File: config.mk
export PLATFORM = asap7
export DESIGN_NAME = clint_bus_arb
export DESIGN_NICKNAME = d
export VERILOG_FILES = /design/src/rtl/clint_bus_arb_pkg.sv /design/src/rtl/clint_arb_pick.sv /design/src/rtl/clint_bus_arb.sv
export SDC_FILE = /design/constraint.sdc
export NUM_CORES = 1
export LEC_CHECK = 0
export ABC_AREA = 0
export BUFFER_PORTS_ARGS = -buffer_cell BUFx4_ASAP7_75t_R
export CAP_MARGIN = 20
export CORE_AREA = 1 1 20.1 20.3
export CORNER = TC
export DETAILED_ROUTE_END_ITERATION = 7
export DIE_AREA = 0 0 21.1 21.3
export HOLD_SLACK_MARGIN = 8.0
export PLACE_DENSITY = 0.8
export SLEW_MARGIN = 20
export SYNTH_ARGS = -nofsm -noshare
export SYNTH_HDL_FRONTEND = slang
export SYNTH_SLANG_ARGS = --single-unit
File: constraint.sdc
# times in ps, capacitances in fF
create_clock -name clk -period 412 [get_ports clk]
set_input_delay 20.6 -clock clk [delete_from_list [all_inputs] [get_ports clk]]
set_output_delay 20.6 -clock clk [all_outputs]
set_load 2 [all_outputs]
File: src/rtl/clint_bus_arb_pkg.sv
// rtl/clint_bus_arb_pkg.sv - shared types and constants for the CLINT bus arbiter
// Purpose: FSM state encoding, slave response codes and master-id constants
//          used by clint_bus_arb and clint_arb_pick.
// Ports:   none (package).
package clint_bus_arb_pkg;

  typedef enum logic [1:0] {
    ST_IDLE = 2'd0,
    ST_BUSY = 2'd1,
    ST_DONE = 2'd2
  } arb_state_t;

  localparam logic [1:0] RESP_OKAY = 2'b00;

  // Master ids double as the grant / pointer encoding.
  localparam logic MID_FETCH = 1'b0;
  localparam logic MID_LSU   = 1'b1;

endpackage

File: src/rtl/clint_arb_pick.sv
// rtl/clint_arb_pick.sv - combinational two-way grant for the CLINT bus arbiter
// Purpose: chooses which master to grant from the two valids and a tie-break
//          pointer. The tie-break policy lives entirely in the pointer value
//          supplied by the parent (rotating or tied to the load/store master).
// Ports:   i_valid0/i_valid1 - request valids of master 0 (fetch) / 1 (load/store)
//          i_ptr             - master that wins when both are valid
//          o_any             - at least one request present
//          o_gnt             - granted master id (meaningful only with o_any)
module clint_arb_pick
  import clint_bus_arb_pkg::*;
(
  input  logic i_valid0,
  input  logic i_valid1,
  input  logic i_ptr,
  output logic o_any,
  output logic o_gnt
);

  always_comb begin
    o_any = i_valid0 | i_valid1;
    o_gnt = MID_LSU;
    if (i_valid0 && i_valid1) begin
      o_gnt = i_ptr;
    end else if (i_valid0) begin
      o_gnt = MID_FETCH;
    end else begin
      o_gnt = MID_LSU;
    end
  end

endmodule

File: src/rtl/clint_bus_arb.sv
// rtl/clint_bus_arb.sv - two-master to one-slave arbiter in front of the CLINT
// Purpose: serialises fetch (m0) and load/store (m1) requests onto the single
//          timer/soft-interrupt slave port, one transaction at a time
//          (IDLE -> BUSY -> DONE).
// Config:  CLINT_ARB_RR_EN defined   - round-robin tie-break, pointer flips
//                                      after every completed transaction.
//          CLINT_ARB_RR_EN undefined - fixed priority, load/store master wins.
// Ports:   clk, rst (synchronous, active-high)
//          mN_valid_i/req_i/addr_i/wdata_i/wstrb_i - master N request (N=0,1)
//          mN_ready_o/rdata_o/resp_o               - master N completion pulse + data
//          s_valid_o/req_o/addr_o/wdata_o/wstrb_o  - request to the slave
//          s_ready_i/rdata_i/resp_i                - slave completion
module clint_bus_arb
  import clint_bus_arb_pkg::*;
#(
  parameter int ADDR_W = 64,
  parameter int DATA_W = 64
) (
  input  logic                clk,
  input  logic                rst,

  input  logic                m0_valid_i,
  input  logic                m0_req_i,
  input  logic [ADDR_W-1:0]   m0_addr_i,
  input  logic [DATA_W-1:0]   m0_wdata_i,
  input  logic [DATA_W/8-1:0] m0_wstrb_i,
  output logic                m0_ready_o,
  output logic [DATA_W-1:0]   m0_rdata_o,
  output logic [1:0]          m0_resp_o,

  input  logic                m1_valid_i,
  input  logic                m1_req_i,
  input  logic [ADDR_W-1:0]   m1_addr_i,
  input  logic [DATA_W-1:0]   m1_wdata_i,
  input  logic [DATA_W/8-1:0] m1_wstrb_i,
  output logic                m1_ready_o,
  output logic [DATA_W-1:0]   m1_rdata_o,
  output logic [1:0]          m1_resp_o,

  output logic                s_valid_o,
  output logic                s_req_o,
  output logic [ADDR_W-1:0]   s_addr_o,
  output logic [DATA_W-1:0]   s_wdata_o,
  output logic [DATA_W/8-1:0] s_wstrb_o,
  input  logic                s_ready_i,
  input  logic [DATA_W-1:0]   s_rdata_i,
  input  logic [1:0]          s_resp_i
);

  localparam int STRB_W = DATA_W / 8;

  arb_state_t          r_state;
  logic                r_win;
  logic                r_req;
  logic [ADDR_W-1:0]   r_addr;
  logic [DATA_W-1:0]   r_wdata;
  logic [STRB_W-1:0]   r_wstrb;
  logic                r_s_valid;
  logic [DATA_W-1:0]   r_rdata;
  logic [1:0]          r_resp;
  logic                r_m0_ready;
  logic                r_m1_ready;

  logic                w_any;
  logic                w_gnt;
  logic                w_ptr;

`ifdef CLINT_ARB_RR_EN
  logic                r_ptr;
  assign w_ptr = r_ptr;
`else
  // Fixed priority: the tie-break always points at the load/store master.
  assign w_ptr = MID_LSU;
`endif

  clint_arb_pick u_pick (
    .i_valid0 (m0_valid_i),
    .i_valid1 (m1_valid_i),
    .i_ptr    (w_ptr),
    .o_any    (w_any),
    .o_gnt    (w_gnt)
  );

  always_ff @(posedge clk) begin
    if (rst) begin
      r_state    <= ST_IDLE;
      r_win      <= MID_FETCH;
      r_req      <= 1'b0;
      r_addr     <= '0;
      r_wdata    <= '0;
      r_wstrb    <= '0;
      r_s_valid  <= 1'b0;
      r_rdata    <= '0;
      r_resp     <= RESP_OKAY;
      r_m0_ready <= 1'b0;
      r_m1_ready <= 1'b0;
`ifdef CLINT_ARB_RR_EN
      r_ptr      <= MID_LSU;
`endif
    end else begin
      case (r_state)
        ST_IDLE: begin
          if (w_any) begin
            // Latch the winner's payload; the slave port is fed only from
            // these registers so the masters may not disturb it mid-transfer.
            r_win     <= w_gnt;
            r_req     <= w_gnt ? m1_req_i   : m0_req_i;
            r_addr    <= w_gnt ? m1_addr_i  : m0_addr_i;
            r_wdata   <= w_gnt ? m1_wdata_i : m0_wdata_i;
            r_wstrb   <= w_gnt ? m1_wstrb_i : m0_wstrb_i;
            r_s_valid <= 1'b1;
            r_state   <= ST_BUSY;
          end
        end
        ST_BUSY: begin
          if (s_ready_i) begin
            r_rdata    <= s_rdata_i;
            r_resp     <= s_resp_i;
            r_s_valid  <= 1'b0;
            r_m0_ready <= (r_win == MID_FETCH);
            r_m1_ready <= (r_win == MID_LSU);
            r_state    <= ST_DONE;
          end
        end
        ST_DONE: begin
          r_m0_ready <= 1'b0;
          r_m1_ready <= 1'b0;
`ifdef CLINT_ARB_RR_EN
          r_ptr      <= ~r_win;
`endif
          r_state    <= ST_IDLE;
        end
        default: begin
          r_s_valid  <= 1'b0;
          r_m0_ready <= 1'b0;
          r_m1_ready <= 1'b0;
          r_state    <= ST_IDLE;
        end
      endcase
    end
  end

  assign s_valid_o  = r_s_valid;
  assign s_req_o    = r_req;
  assign s_addr_o   = r_addr;
  assign s_wdata_o  = r_wdata;
  assign s_wstrb_o  = r_wstrb;

  // Both masters see the captured data; only the winner's ready qualifies it.
  assign m0_ready_o = r_m0_ready;
  assign m0_rdata_o = r_rdata;
  assign m0_resp_o  = r_resp;
  assign m1_ready_o = r_m1_ready;
  assign m1_rdata_o = r_rdata;
  assign m1_resp_o  = r_resp;

endmodule

Yosys cells after proc, flatten, opt, wreduce, memory -nomap -nowiden
Cells that the tools add are included.
Operators by class
  bitwise gates (word level): 4
  equality and inequality tests: 4
  reduce and logical (&&, ||, !) cells: 7
  mux-type cells: 16
Operators with widths (count)
  $mux W64: 2
  $mux W8: 1
  $reduce_and A2 Y1: 4
  $mux W1: 7
  $mux W2: 2
  $pmux W1 S2: 2
  $pmux W2 S2: 1
  $not A1 Y1: 3
  $pmux W1 S3: 1
  $reduce_and A3 Y1: 1
  $eq A2 B1 Y1 const B: 1
  $eq A2 B2 Y1 const B: 1
  $logic_not A2 Y1: 1
  $ne A2 B1 Y1 const B: 1
  $ne A2 B2 Y1 const B: 1
  $logic_and A1 B1 Y1: 1
  $or A1 B1 Y1: 1
Storage, ports and cells
  input bits: 345
  word-level logic and storage cells: 42
  output and inout bits: 272
  register bits: 209

Depth between registers and ports, before layout
Gate-level depths: netlist of the first run.
  depth in word-level cells: 3
  mapped depth: 7
  depth with buffers taken out: 4

Hierarchy
Synthesis of the first run repeated with hierarchy kept, for this count alone.
Unflattened totals
  cell total of the unflattened synthesis: 1358
  area total of the unflattened synthesis: 160.613 um^2
By module, submodules not included
  clint_bus_arb: cells each 1355, instances 1, area each 160.351 um^2
  clint_arb_pick: cells each 3, instances 1, area each 0.262 um^2

Least setup slack after synthesis of the first run
No wires, ideal clock.
  kind: flip-flop to flip-flop
  from: register r_state[1]
  to: register r_rdata[54] (netlist: m0_rdata_o[54])
  slack: 162.8 ps
  setup time: 20.1 ps
  stages on the path, launching flop included: 8
  path buffers: 3
  data arrival time: 229.1 ps
  period minus slack after synthesis: 249.2 ps
  cell sequence: DFFHQNx1 -> INVx1 -> OR3x1 -> BUFx3 -> BUFx3 -> BUFx3 -> NAND2x1 -> OA211x2
Between the ends
  cells in the longest elaborated chain, start to end: 2
Ends and longest elaborated chain
  start, declared: RTL line clint_bus_arb.sv:52  | arb_state_t r_state;
  start signal, assigned: RTL line clint_bus_arb.sv:86  | r_state <= ST_IDLE;
  start signal, assigned: RTL line clint_bus_arb.sv:112  | r_state <= ST_BUSY;
  start signal, assigned: RTL line clint_bus_arb.sv:122  | r_state <= ST_DONE;
  $eq A2 B1 Y1: RTL line clint_bus_arb.sv:101  | case (r_state)
  $reduce_and A2 Y1 (no line)
  end signal, assigned: RTL line clint_bus_arb.sv:117  | r_rdata <= s_rdata_i;
  end, declared: RTL line clint_bus_arb.sv:59  | logic [DATA_W-1:0] r_rdata;
No other way between the ends.
A chain may end at the register's enable or synchronous reset.

Worst setup path after layout of the first run
  from: register r_state[0]
  to: register r_wdata[23] (netlist: s_wdata_o[23])
Between the ends
  cells in the longest elaborated chain, start to end: 2
Ends and longest elaborated chain
  $logic_not A2 Y1: RTL line clint_bus_arb.sv:101
  $reduce_and A2 Y1 (no line)
  end signal, assigned: RTL line clint_bus_arb.sv:109  | r_wdata <= w_gnt ? m1_wdata_i : m0_wdata_i;
  end, declared: RTL line clint_bus_arb.sv:56  | logic [DATA_W-1:0] r_wdata;
No other way between the ends.

==> results of run 1 <==
-- logic make-up after synthesis --
group / share of synthesized area
flip-flops: 0.406
buffers and inverters: 0.144
AND/OR/NAND/NOR: 0.205
AO/OA/AOI/OAI: 0.244
-- metal layers --
layer | vias up | routed length (µm) | track usage
M3 | 1983 | 3370 | 0.274
M4 | 418 | 1080 | 0.0854
M5 | 6 | 403 | 0.0583
M6 | 2 | 2 | 0
M1 | 6742 | - | -
M2 | 9371 | 1980 | 0.267
M7 | - | 2 | 0
-- what timing repair did --
item,4_1_cts,5_1_grt
hold buffers,388,466
endpoints found under the hold margin,209,167
gates resized for setup,0,0
endpoints found under the setup margin,0,0
-- cells in the mapped netlist (all sizes together) --
cell | number | area, µm²
AND3 | 1 | 0.0875
AND2 | 138 | 12.1
DFFHQN | 209 | 60.9
BUF | 164 | 12.4
AND4 | 1 | 0.102
OAI21 | 3 | 0.350
OR3 | 3 | 0.262
OA211 | 203 | 23.7
NOR2 | 1 | 0.0875
NAND2 | 207 | 18.1
AOI21 | 3 | 0.350
AO21 | 140 | 12.2
INV | 211 | 9.23
-- flip-flops by register name (all words and copies together) (netlist names) --
register and cells:
m1_ready_o 1, s_wstrb_o 8, r_state 2, m0_resp_o 2
s_addr_o 64, r_win 1, s_wdata_o 64, m0_rdata_o 64
m0_ready_o 1, s_req_o 1, s_valid_o 1
-- area by class of cell --
class,count,area (µm²),area share
timing repair buffer,1482,127,0.462
multi-input combinational,700,67.4,0.245
sequential,209,60.9,0.221
inverter,211,9.26,0.0336
clock buffer,45,6.36,0.0231
tap,142,4.14,0.0150
clock inverter,1,0.0729,0.000265
-- worst paths after layout --
| path | from | end | slack (ps) | depth (start not counted) |
|---|---|---|---|---|
| worst max-delay path | r_state[0] | s_wdata_o[23] | 63 | 6 |
| worst min-delay path | m0_wdata_i[3] | s_wdata_o[3] | -3 | 4 |
| worst max register to register | r_state[0] | s_wdata_o[23] | 63 | 6 |
| worst min register to register | m0_ready_o | m0_ready_o | 71 | 2 |
-- worst register-to-register path, stage by stage (launching register included) --
cell	delay, ps
DFFHQNx1	78
AND2x4	33
OAI21x1	36
BUFx10	54
AO21x1	85
OA211x2	34
BUFx2	22
-- power by group --
group / total [W] / switching [W] / leakage (nW) / internal, W
Combinational: 0.000763 / 0.000299 / 217 / 0.000464
Sequential: 0.000739 / 0.0000503 / 47.2 / 0.000688
Clock: 0.000512 / 0.000230 / 8.35 / 0.000282
-- per-stage QoR --
| step | utilization | instances | power [W] | hold WS, ps |
|---|---|---|---|---|
| after floorplan | - | 1284 | 0.00108 | 29.6 |
| after global placement | 0.566 | 1890 | 0.00130 | 47.0 |
| after detailed placement | 0.566 | 1890 | 0.00131 | 47.9 |
| after CTS | 0.661 | 2324 | 0.00187 | -25.6 |
| after global routing | 0.754 | 2790 | 0.00205 | -9.08 |
| final | 0.754 | 2790 | 0.00201 | -3.02 |
==> flow_summary.toml, run 1 <==
[timing]
max_slew_margin = -0.405
setup_slack_ps = 63.3
setup-tns-final_ps = 0
rsz0062_at_grt = "no"
setup-violations-final = 0
fin_worst_skew_ps = 8.34
hold_viol_final = 23
worstMarginPinSlew_ps = 450
fmax_mhz = 2870
report.final.slew_viol_count = 80
min_period_over_period = 0.846
hold_ws_ps = -3.02
period_minus_slack_ps = 349

[critical_path]
crit_family = "compound AO/OA/AOI/OAI gates"
cp-start-kind = "flop"
crit_arrival_ps = 442
crit_type = "flop to flop"
required_ps = 505
cp-end-kind = "flop"
critical_path_buf_inv_count = 2
worstPathMaxFanout = 74
slowest_delay_ps = 78
crit_chain = "AND2x4, OAI21x1, BUFx10, AO21x1, OA211x2, BUFx2"
cpMaxStageDelayCell = "DFFHQNx1"

[finish]
drive_gt1_frac = 0.706
diodes = 0
nFillCells = 1127
final_common_cell = "BUFx2"
fin_area_um2 = 275
syn2layout_area_growth_pct = 83.5
layout_common_cells = "BUFx2, BUFx4, INVx1, DFFHQNx1, NAND2x1"
nNetsFinal = 2974

[clock_tree]
clkLatencyLatePin_ps = 100
cts_sinks = 209
cts_tree = "built"
cts_buffers = 25
ctsHtreeMaxLevel = 1
cts_buffer_depth = 3
postCtsSetupRepairBufs = 0
clk_pin_slew_ps = 16
cts_root_buf = "BUFx4"

[pwr]
leakagePower_nw = 272
p_per_area_nw_per_um2 = 7310
peakVddDrop_mv = 2.69

[drt]
wl_per_cell_um = 2.45
remaining_drc_errors = 0
first_iter_violations = 353
vias_per_cell = 6.64
drtAntennaViolNets = 0
vias = 18500
first_pass_iters = 4
routed_wl_mm = 6.84

[floorplan]
fp.dieH_um = 21.3
rows = 71
num_io_pins = 617
dieWidth_um = 21.1
die_area_um2 = 449
core_area_um2 = 365
initial_core_util = 0.411

[placed_design]
dp.final_hpwl_mm = 3.51
gp_congestion = 0.638
io_buffer_count = 616
placed_area_um2 = 207
pre_cts_slack_ps = 124

[run_status]
outcome = "finished with violations"
violations = "hold timing, slew limit"

[global_routing]
track_usage = 0.139
grt_max_degree = 136
grt_pass1_vias = 14800
grt_pass1_wl_mm = 8.05
overflow = 0

[synthesis]
synth-seq-cells = 209
yosysSeqAreaShare = 0.406
postSynthAreaPerCell_um2 = 0.117
synth_cell_type_count = 16
synth.cell_area_um2 = 150
yosys_warnings = 1
syn_inst = 1284
syn_nets = 1629

[worst_hold_path]
hold_class = "primary input to flop"

[run]
maxCapViolCount = 0
Power figures use the tool's default switching activity.
==> run 2: changes to the inputs <==
--- a/config.mk
+++ b/config.mk
@@ -8,12 +8,13 @@
 export ABC_AREA = 0
 export BUFFER_PORTS_ARGS = -buffer_cell BUFx4_ASAP7_75t_R
 export CAP_MARGIN = 20
-export CORE_AREA = 1 1 20.1 20.3
+export CORE_ASPECT_RATIO = 0.75
+export CORE_MARGIN = 1
+export CORE_UTILIZATION = 43
 export CORNER = TC
 export DETAILED_ROUTE_END_ITERATION = 7
-export DIE_AREA = 0 0 21.1 21.3
 export HOLD_SLACK_MARGIN = 8.0
-export PLACE_DENSITY = 0.8
+export PLACE_DENSITY = 0.85
 export SLEW_MARGIN = 20
 export SYNTH_ARGS = -nofsm -noshare
 export SYNTH_HDL_FRONTEND = slang
==> constraint.sdc (replaced) <==
# times in ps, capacitances in fF
create_clock -name clk -period 294 [get_ports clk]
set_input_delay 14.7 -clock clk [delete_from_list [all_inputs] [get_ports clk]]
set_output_delay 14.7 -clock clk [all_outputs]
set_load 2 [all_outputs]
==> run 2 against run 1 <==
Effect of this change: the run now ends clean; clock power grew 23%; first-iteration DRC count grew 19%; core utilization shrank 0.37 points; via count shrank 9.9%; fmax grew 20%; combinational power grew 31%; worst hold slack gained 11 ps; critical path depth grew 1; final cell count shrank 10%; die area shrank 4.7%; design area shrank 6.8%; register-to-register slack lost 59 ps; largest cell class unchanged; largest power group is now sequential cells.
==> flow_summary.toml, run 2 (synthesis gave the netlist of run 1 again) <==
[run_status]
outcome = "completed"

[finish]
final_common_cell = "BUFx4"
drive_gt1_frac = 0.674
fin_area_um2 = 257
syn2layout_area_growth_pct = 71.1
diodes = 0
layout_common_cells = "BUFx4, BUFx2, INVx1, DFFHQNx1, NAND2x1"
nNetsFinal = 2725

[drt]
routed_wl_mm = 6.17
first_pass_iters = 4
vias = 16700
remaining_drc_errors = 0
first_iter_violations = 420
drtAntennaViolNets = 0
vias_per_cell = 6.67
wl_per_cell_um = 2.47

[global_routing]
grt_pass1_vias = 14900
grt_max_degree = 132
overflow = 0
grt_pass1_wl_mm = 8.15
track_usage = 0.150

[floorplan]
rows = 59
num_io_pins = 617
initial_core_util = 0.438
fp.dieH_um = 18.2
core_area_um2 = 342
die_area_um2 = 428
dieWidth_um = 23.6

[pwr]
design_power_total_w = 0.00266
p_per_area_nw_per_um2 = 10400
leakagePower_nw = 257
peakVddDrop_mv = 5.91

[timing]
fmax_mhz = 3450
max_slew_margin = 0.339
hold_viol_final = 0
min_period_over_period = 0.987
fin_worst_skew_ps = 7.06
worstMarginPinSlew_ps = 211
setup-tns-final_ps = 0
rsz0062_at_grt = "yes"
setup_slack_ps = 3.88
hold_ws_ps = 8.22
period_minus_slack_ps = 290
report.final.slew_viol_count = 0
setup-violations-final = 0

[critical_path]
crit_type = "flop to flop"
cp-start-kind = "flop"
worstPathMaxFanout = 36
crit_arrival_ps = 366
required_ps = 369
cp-end-kind = "flop"

[clock_tree]
clkLatencyLatePin_ps = 80
cts_tree = "built"
cts_buffers = 13
cts_buffer_depth = 3
cts_sinks = 209
cts_root_buf = "BUFx8"
clk_pin_slew_ps = 20
ctsHtreeMaxLevel = 1

[run]
maxCapViolCount = 0

[worst_hold_path]
hold_class = "primary input to flop"

[placed_design]
placed_area_um2 = 208
pre_cts_slack_ps = 24.5
dp.final_hpwl_mm = 3.61
io_buffer_count = 616
gp_congestion = 0.602
run 2: cell count changes in the layout (fill, tap and decap cells not counted), sizes merged:
cell	delta
INV	+1
BUF	-264
run 2: worst max-delay path: stages (launching register included):
cell and delay, ps:
DFFHQNx1 62, AND2x4 27, OAI21x1 21, BUFx6f 30
BUFx6f 38, AO21x1 33, OA211x2 33, BUFx2 21
run 2: area by class of cell:
cell class	instances	area, µm²
Timing Repair Buffer	1245	111
Clock buffer	18	4.55
Clock inverter	2	0.175
Fill cell	1141	85.7
Sequential cell	209	60.9
Inverter	211	9.26
Multi-Input combinational cell	700	67.4
Tap cell	118	3.44
run 2: through the flow:
step / utilization / cells
finish: 0.750 / 2503
global route: 0.750 / 2503
CTS: 0.702 / 2284
detailed placement: 0.607 / 1882
global placement: 0.607 / 1882
floorplan: - / 1284
run 2: final timing paths:
| check | startpoint | slack (ps) | cells after the start | to |
|---|---|---|---|---|
| max | r_state[1] | 4 | 7 | s_wdata_o[29] |
| min | m0_wdata_i[43] | 8 | 4 | s_wdata_o[43] |
| max reg2reg | r_state[1] | 4 | 7 | s_wdata_o[29] |
| min reg2reg | m0_ready_o | 68 | 2 | m0_ready_o |
run 2: what timing repair did:
action / 4_1_cts / 5_1_grt
hold buffers: 382 / 211
resized for setup: 0 / 1
endpoints found under the hold margin: 209 / 89
setup endpoints to repair: 0 / 73
setup buffers: 0 / 7
run 2: power breakdown:
part / internal [W] / total, W / switching (W)
clock: 0.000326 / 0.000632 / 0.000306
combinational: 0.000609 / 0.00100 / 0.000394
sequential: 0.000963 / 0.00103 / 0.0000662
total: 0.00190 / 0.00266 / 0.000766
run 2: per-layer routing:
layer | vias up | routed length, µm | track usage
M1 | 6230 | - | -
M5 | 4 | 419 | 0.0565
M2 | 8424 | 1790 | 0.283
M7 | - | 0 | 0
M4 | 393 | 968 | 0.0887
M3 | 1641 | 2990 | 0.307
M6 | 0 | 0 | 0
==> run 3: changes to the inputs <==
--- a/config.mk
+++ b/config.mk
@@ -8,13 +8,12 @@
 export ABC_AREA = 0
 export BUFFER_PORTS_ARGS = -buffer_cell BUFx4_ASAP7_75t_R
 export CAP_MARGIN = 20
-export CORE_ASPECT_RATIO = 0.75
-export CORE_MARGIN = 1
-export CORE_UTILIZATION = 43
+export CORE_AREA = 1 1 20.1 20.3
 export CORNER = TC
 export DETAILED_ROUTE_END_ITERATION = 7
+export DIE_AREA = 0 0 21.1 21.3
 export HOLD_SLACK_MARGIN = 8.0
-export PLACE_DENSITY = 0.85
+export PLACE_DENSITY = 0.8
 export SLEW_MARGIN = 20
 export SYNTH_ARGS = -nofsm -noshare
 export SYNTH_HDL_FRONTEND = slang
==> constraint.sdc (replaced) <==
# times in ps, capacitances in fF
create_clock -name clk -period 300 [get_ports clk]
set_input_delay 15 -clock clk [delete_from_list [all_inputs] [get_ports clk]]
set_output_delay 15 -clock clk [all_outputs]
set_load 2 [all_outputs]
==> run 3 against run 2 <==
Effect of this change: global-route usage shrank 1.1 points; power increased by 4.4%; the flow now finishes with violations (hold timing, setup timing); critical path type unchanged; die area rose by 4.9%; final cell count is 12% higher; sequential share of layout area decreased by 1.8 points; via count grew 11%; first-iteration DRC count increased by 3.1%; combinational power is 4% higher; fmax shrank 5.8%; clock power grew 14%; worst hold slack got worse by 35 ps; clock-buffer cell count up 29.
==> flow_summary.toml, run 3 (synthesis gave the netlist of run 1 again) <==
[critical_path]
required_ps = 384
crit_arrival_ps = 392
r2r_slack_ps = -8
crit_type = "flop to flop"
cp-end-kind = "flop"
worstPathMaxFanout = 64
reg2reg_from = "r_state[1]"
cp-start-kind = "flop"
rr_endpoint = "m0_rdata_o[21]"
r2r_cells = 6

[timing]
setup_slack_ps = -7.91
max_slew_margin = 0.515
fmax_mhz = 3250
worstMarginPinSlew_ps = 155
hold_ws_ps = -26.9
report.final.slew_viol_count = 0
period_minus_slack_ps = 308
min_period_over_period = 1.03
setup-violations-final = 4
fin_worst_skew_ps = 8.45
hold_viol_final = 86
setup-tns-final_ps = -12.4

[finish]
drive_gt1_frac = 0.708
final_common_cell = "BUFx2"
nNetsFinal = 2994
fin_util = 0.759
layout_common_cells = "BUFx2, BUFx4, INVx1, DFFHQNx1, NAND2x1"
final_cells = 2810
syn2layout_area_growth_pct = 84.8
diodes = 0

[drt]
vias_per_cell = 6.61
wl_per_cell_um = 2.47
m2Wirelength_mm = 1.95
remaining_drc_errors = 0
first_iter_violations = 433
vias = 18600
routed_wl_mm = 6.93
dr_wl_m3_mm = 3.31
wl_m4_mm = 1.12
drtAntennaViolNets = 0
first_pass_iters = 4

[clock_tree]
cts_sinks = 209
clk_pin_slew_ps = 19
clkLatencyLatePin_ps = 100
cts_buffer_depth = 3
cts_tree = "built"
cts_buffers = 26
ctsHtreeMaxLevel = 1
cts_root_buf = "BUFx4"

[placed_design]
io_buffer_count = 616
gp_congestion = 0.625
dp.final_hpwl_mm = 3.59
place_inst = 1900

[pwr]
p_per_area_nw_per_um2 = 10000
leakagePower_nw = 274
peakVddDrop_mv = 3.63
design_power_total_w = 0.00278

[floorplan]
initial_core_util = 0.411
core_area_um2 = 365
num_io_pins = 617
dieWidth_um = 21.1
fp.dieH_um = 21.3
rows = 71
die_area_um2 = 449

[worst_hold_path]
min_delay_worst_endpoint = "s_wdata_o[5]"
min_from = "m0_wdata_i[5]"
hold_class = "primary input to flop"
hold-path-cell-count = 3

[global_routing]
overflow = 0
track_usage = 0.139
grt_pass1_wl_mm = 8.02
grt_pass1_vias = 14800
grt_max_degree = 81

[run_status]
outcome = "finished with violations"
violations = "hold timing, setup timing"

[run]
maxCapViolCount = 0
[run 3: stage by stage]
| step | worst slack (ps) | hold WS [ps] | area, µm² |
|---|---|---|---|
| floorplan | 50.8 | 24.0 | 150 |
| global placement | 36.3 | 41.6 | 208 |
| detailed placement | 33.4 | 41.6 | 208 |
| CTS | 17.4 | -37.9 | 243 |
| global route | -3.46 | -32.9 | 277 |
| finish | -7.91 | -26.9 | 277 |
[run 3: worst max-delay path by stage]
stage	from	endpoint	slack [ps]
floorplan	r_state[1]	m0_rdata_o[54]	51
global route	r_state[1]	m0_rdata_o[21]	-3
CTS	r_state[1]	m0_rdata_o[53]	17
finish	r_state[1]	m0_rdata_o[21]	-8
detailed placement	r_state[1]	m0_rdata_o[53]	33
global placement	r_state[1]	m0_rdata_o[60]	36
[run 3: power by group]
group / switching (W) / leakage [nW] / internal, W
clock network: 0.000316 / 8.75 / 0.000408
registers: 0.0000695 / 47.2 / 0.000946
logic: 0.000412 / 218 / 0.000632
total: 0.000797 / 274 / 0.00199
[run 3: metal layers]
layer	track usage	share of wire	vias up
M1	-	-	6782
M7	0	0.0017	-
M5	0.0629	0.077	10
M6	0	0.00014	4
M2	0.267	0.28	9310
M3	0.270	0.48	2017
M4	0.0839	0.16	455
[run 3: area by class of cell]
cell class	count	area (µm²)
flip-flops and latches	209	60.9
fillers	1129	88.1
clock buffers	47	6.71
well taps	142	4.14
repair buffers	1501	129
multi-input cells	700	67.4
inverters	211	9.26
[run 3: timing repair]
| item | CTS | global route |
|---|---|---|
| endpoints found under the setup margin | 0 | 1 |
| setup buffers | 0 | 0 |
| hold endpoints to repair | 209 | 205 |
| resized for setup | 0 | 1 |
| hold buffers | 392 | 471 |
[run 3: critical path: stages (launching register included)]
cell,delay [ps]
DFFHQNx1,69
INVx1,19
OR3x1,44
BUFx6f,44
NAND2x1,34
OA211x2,34
BUFx2,20
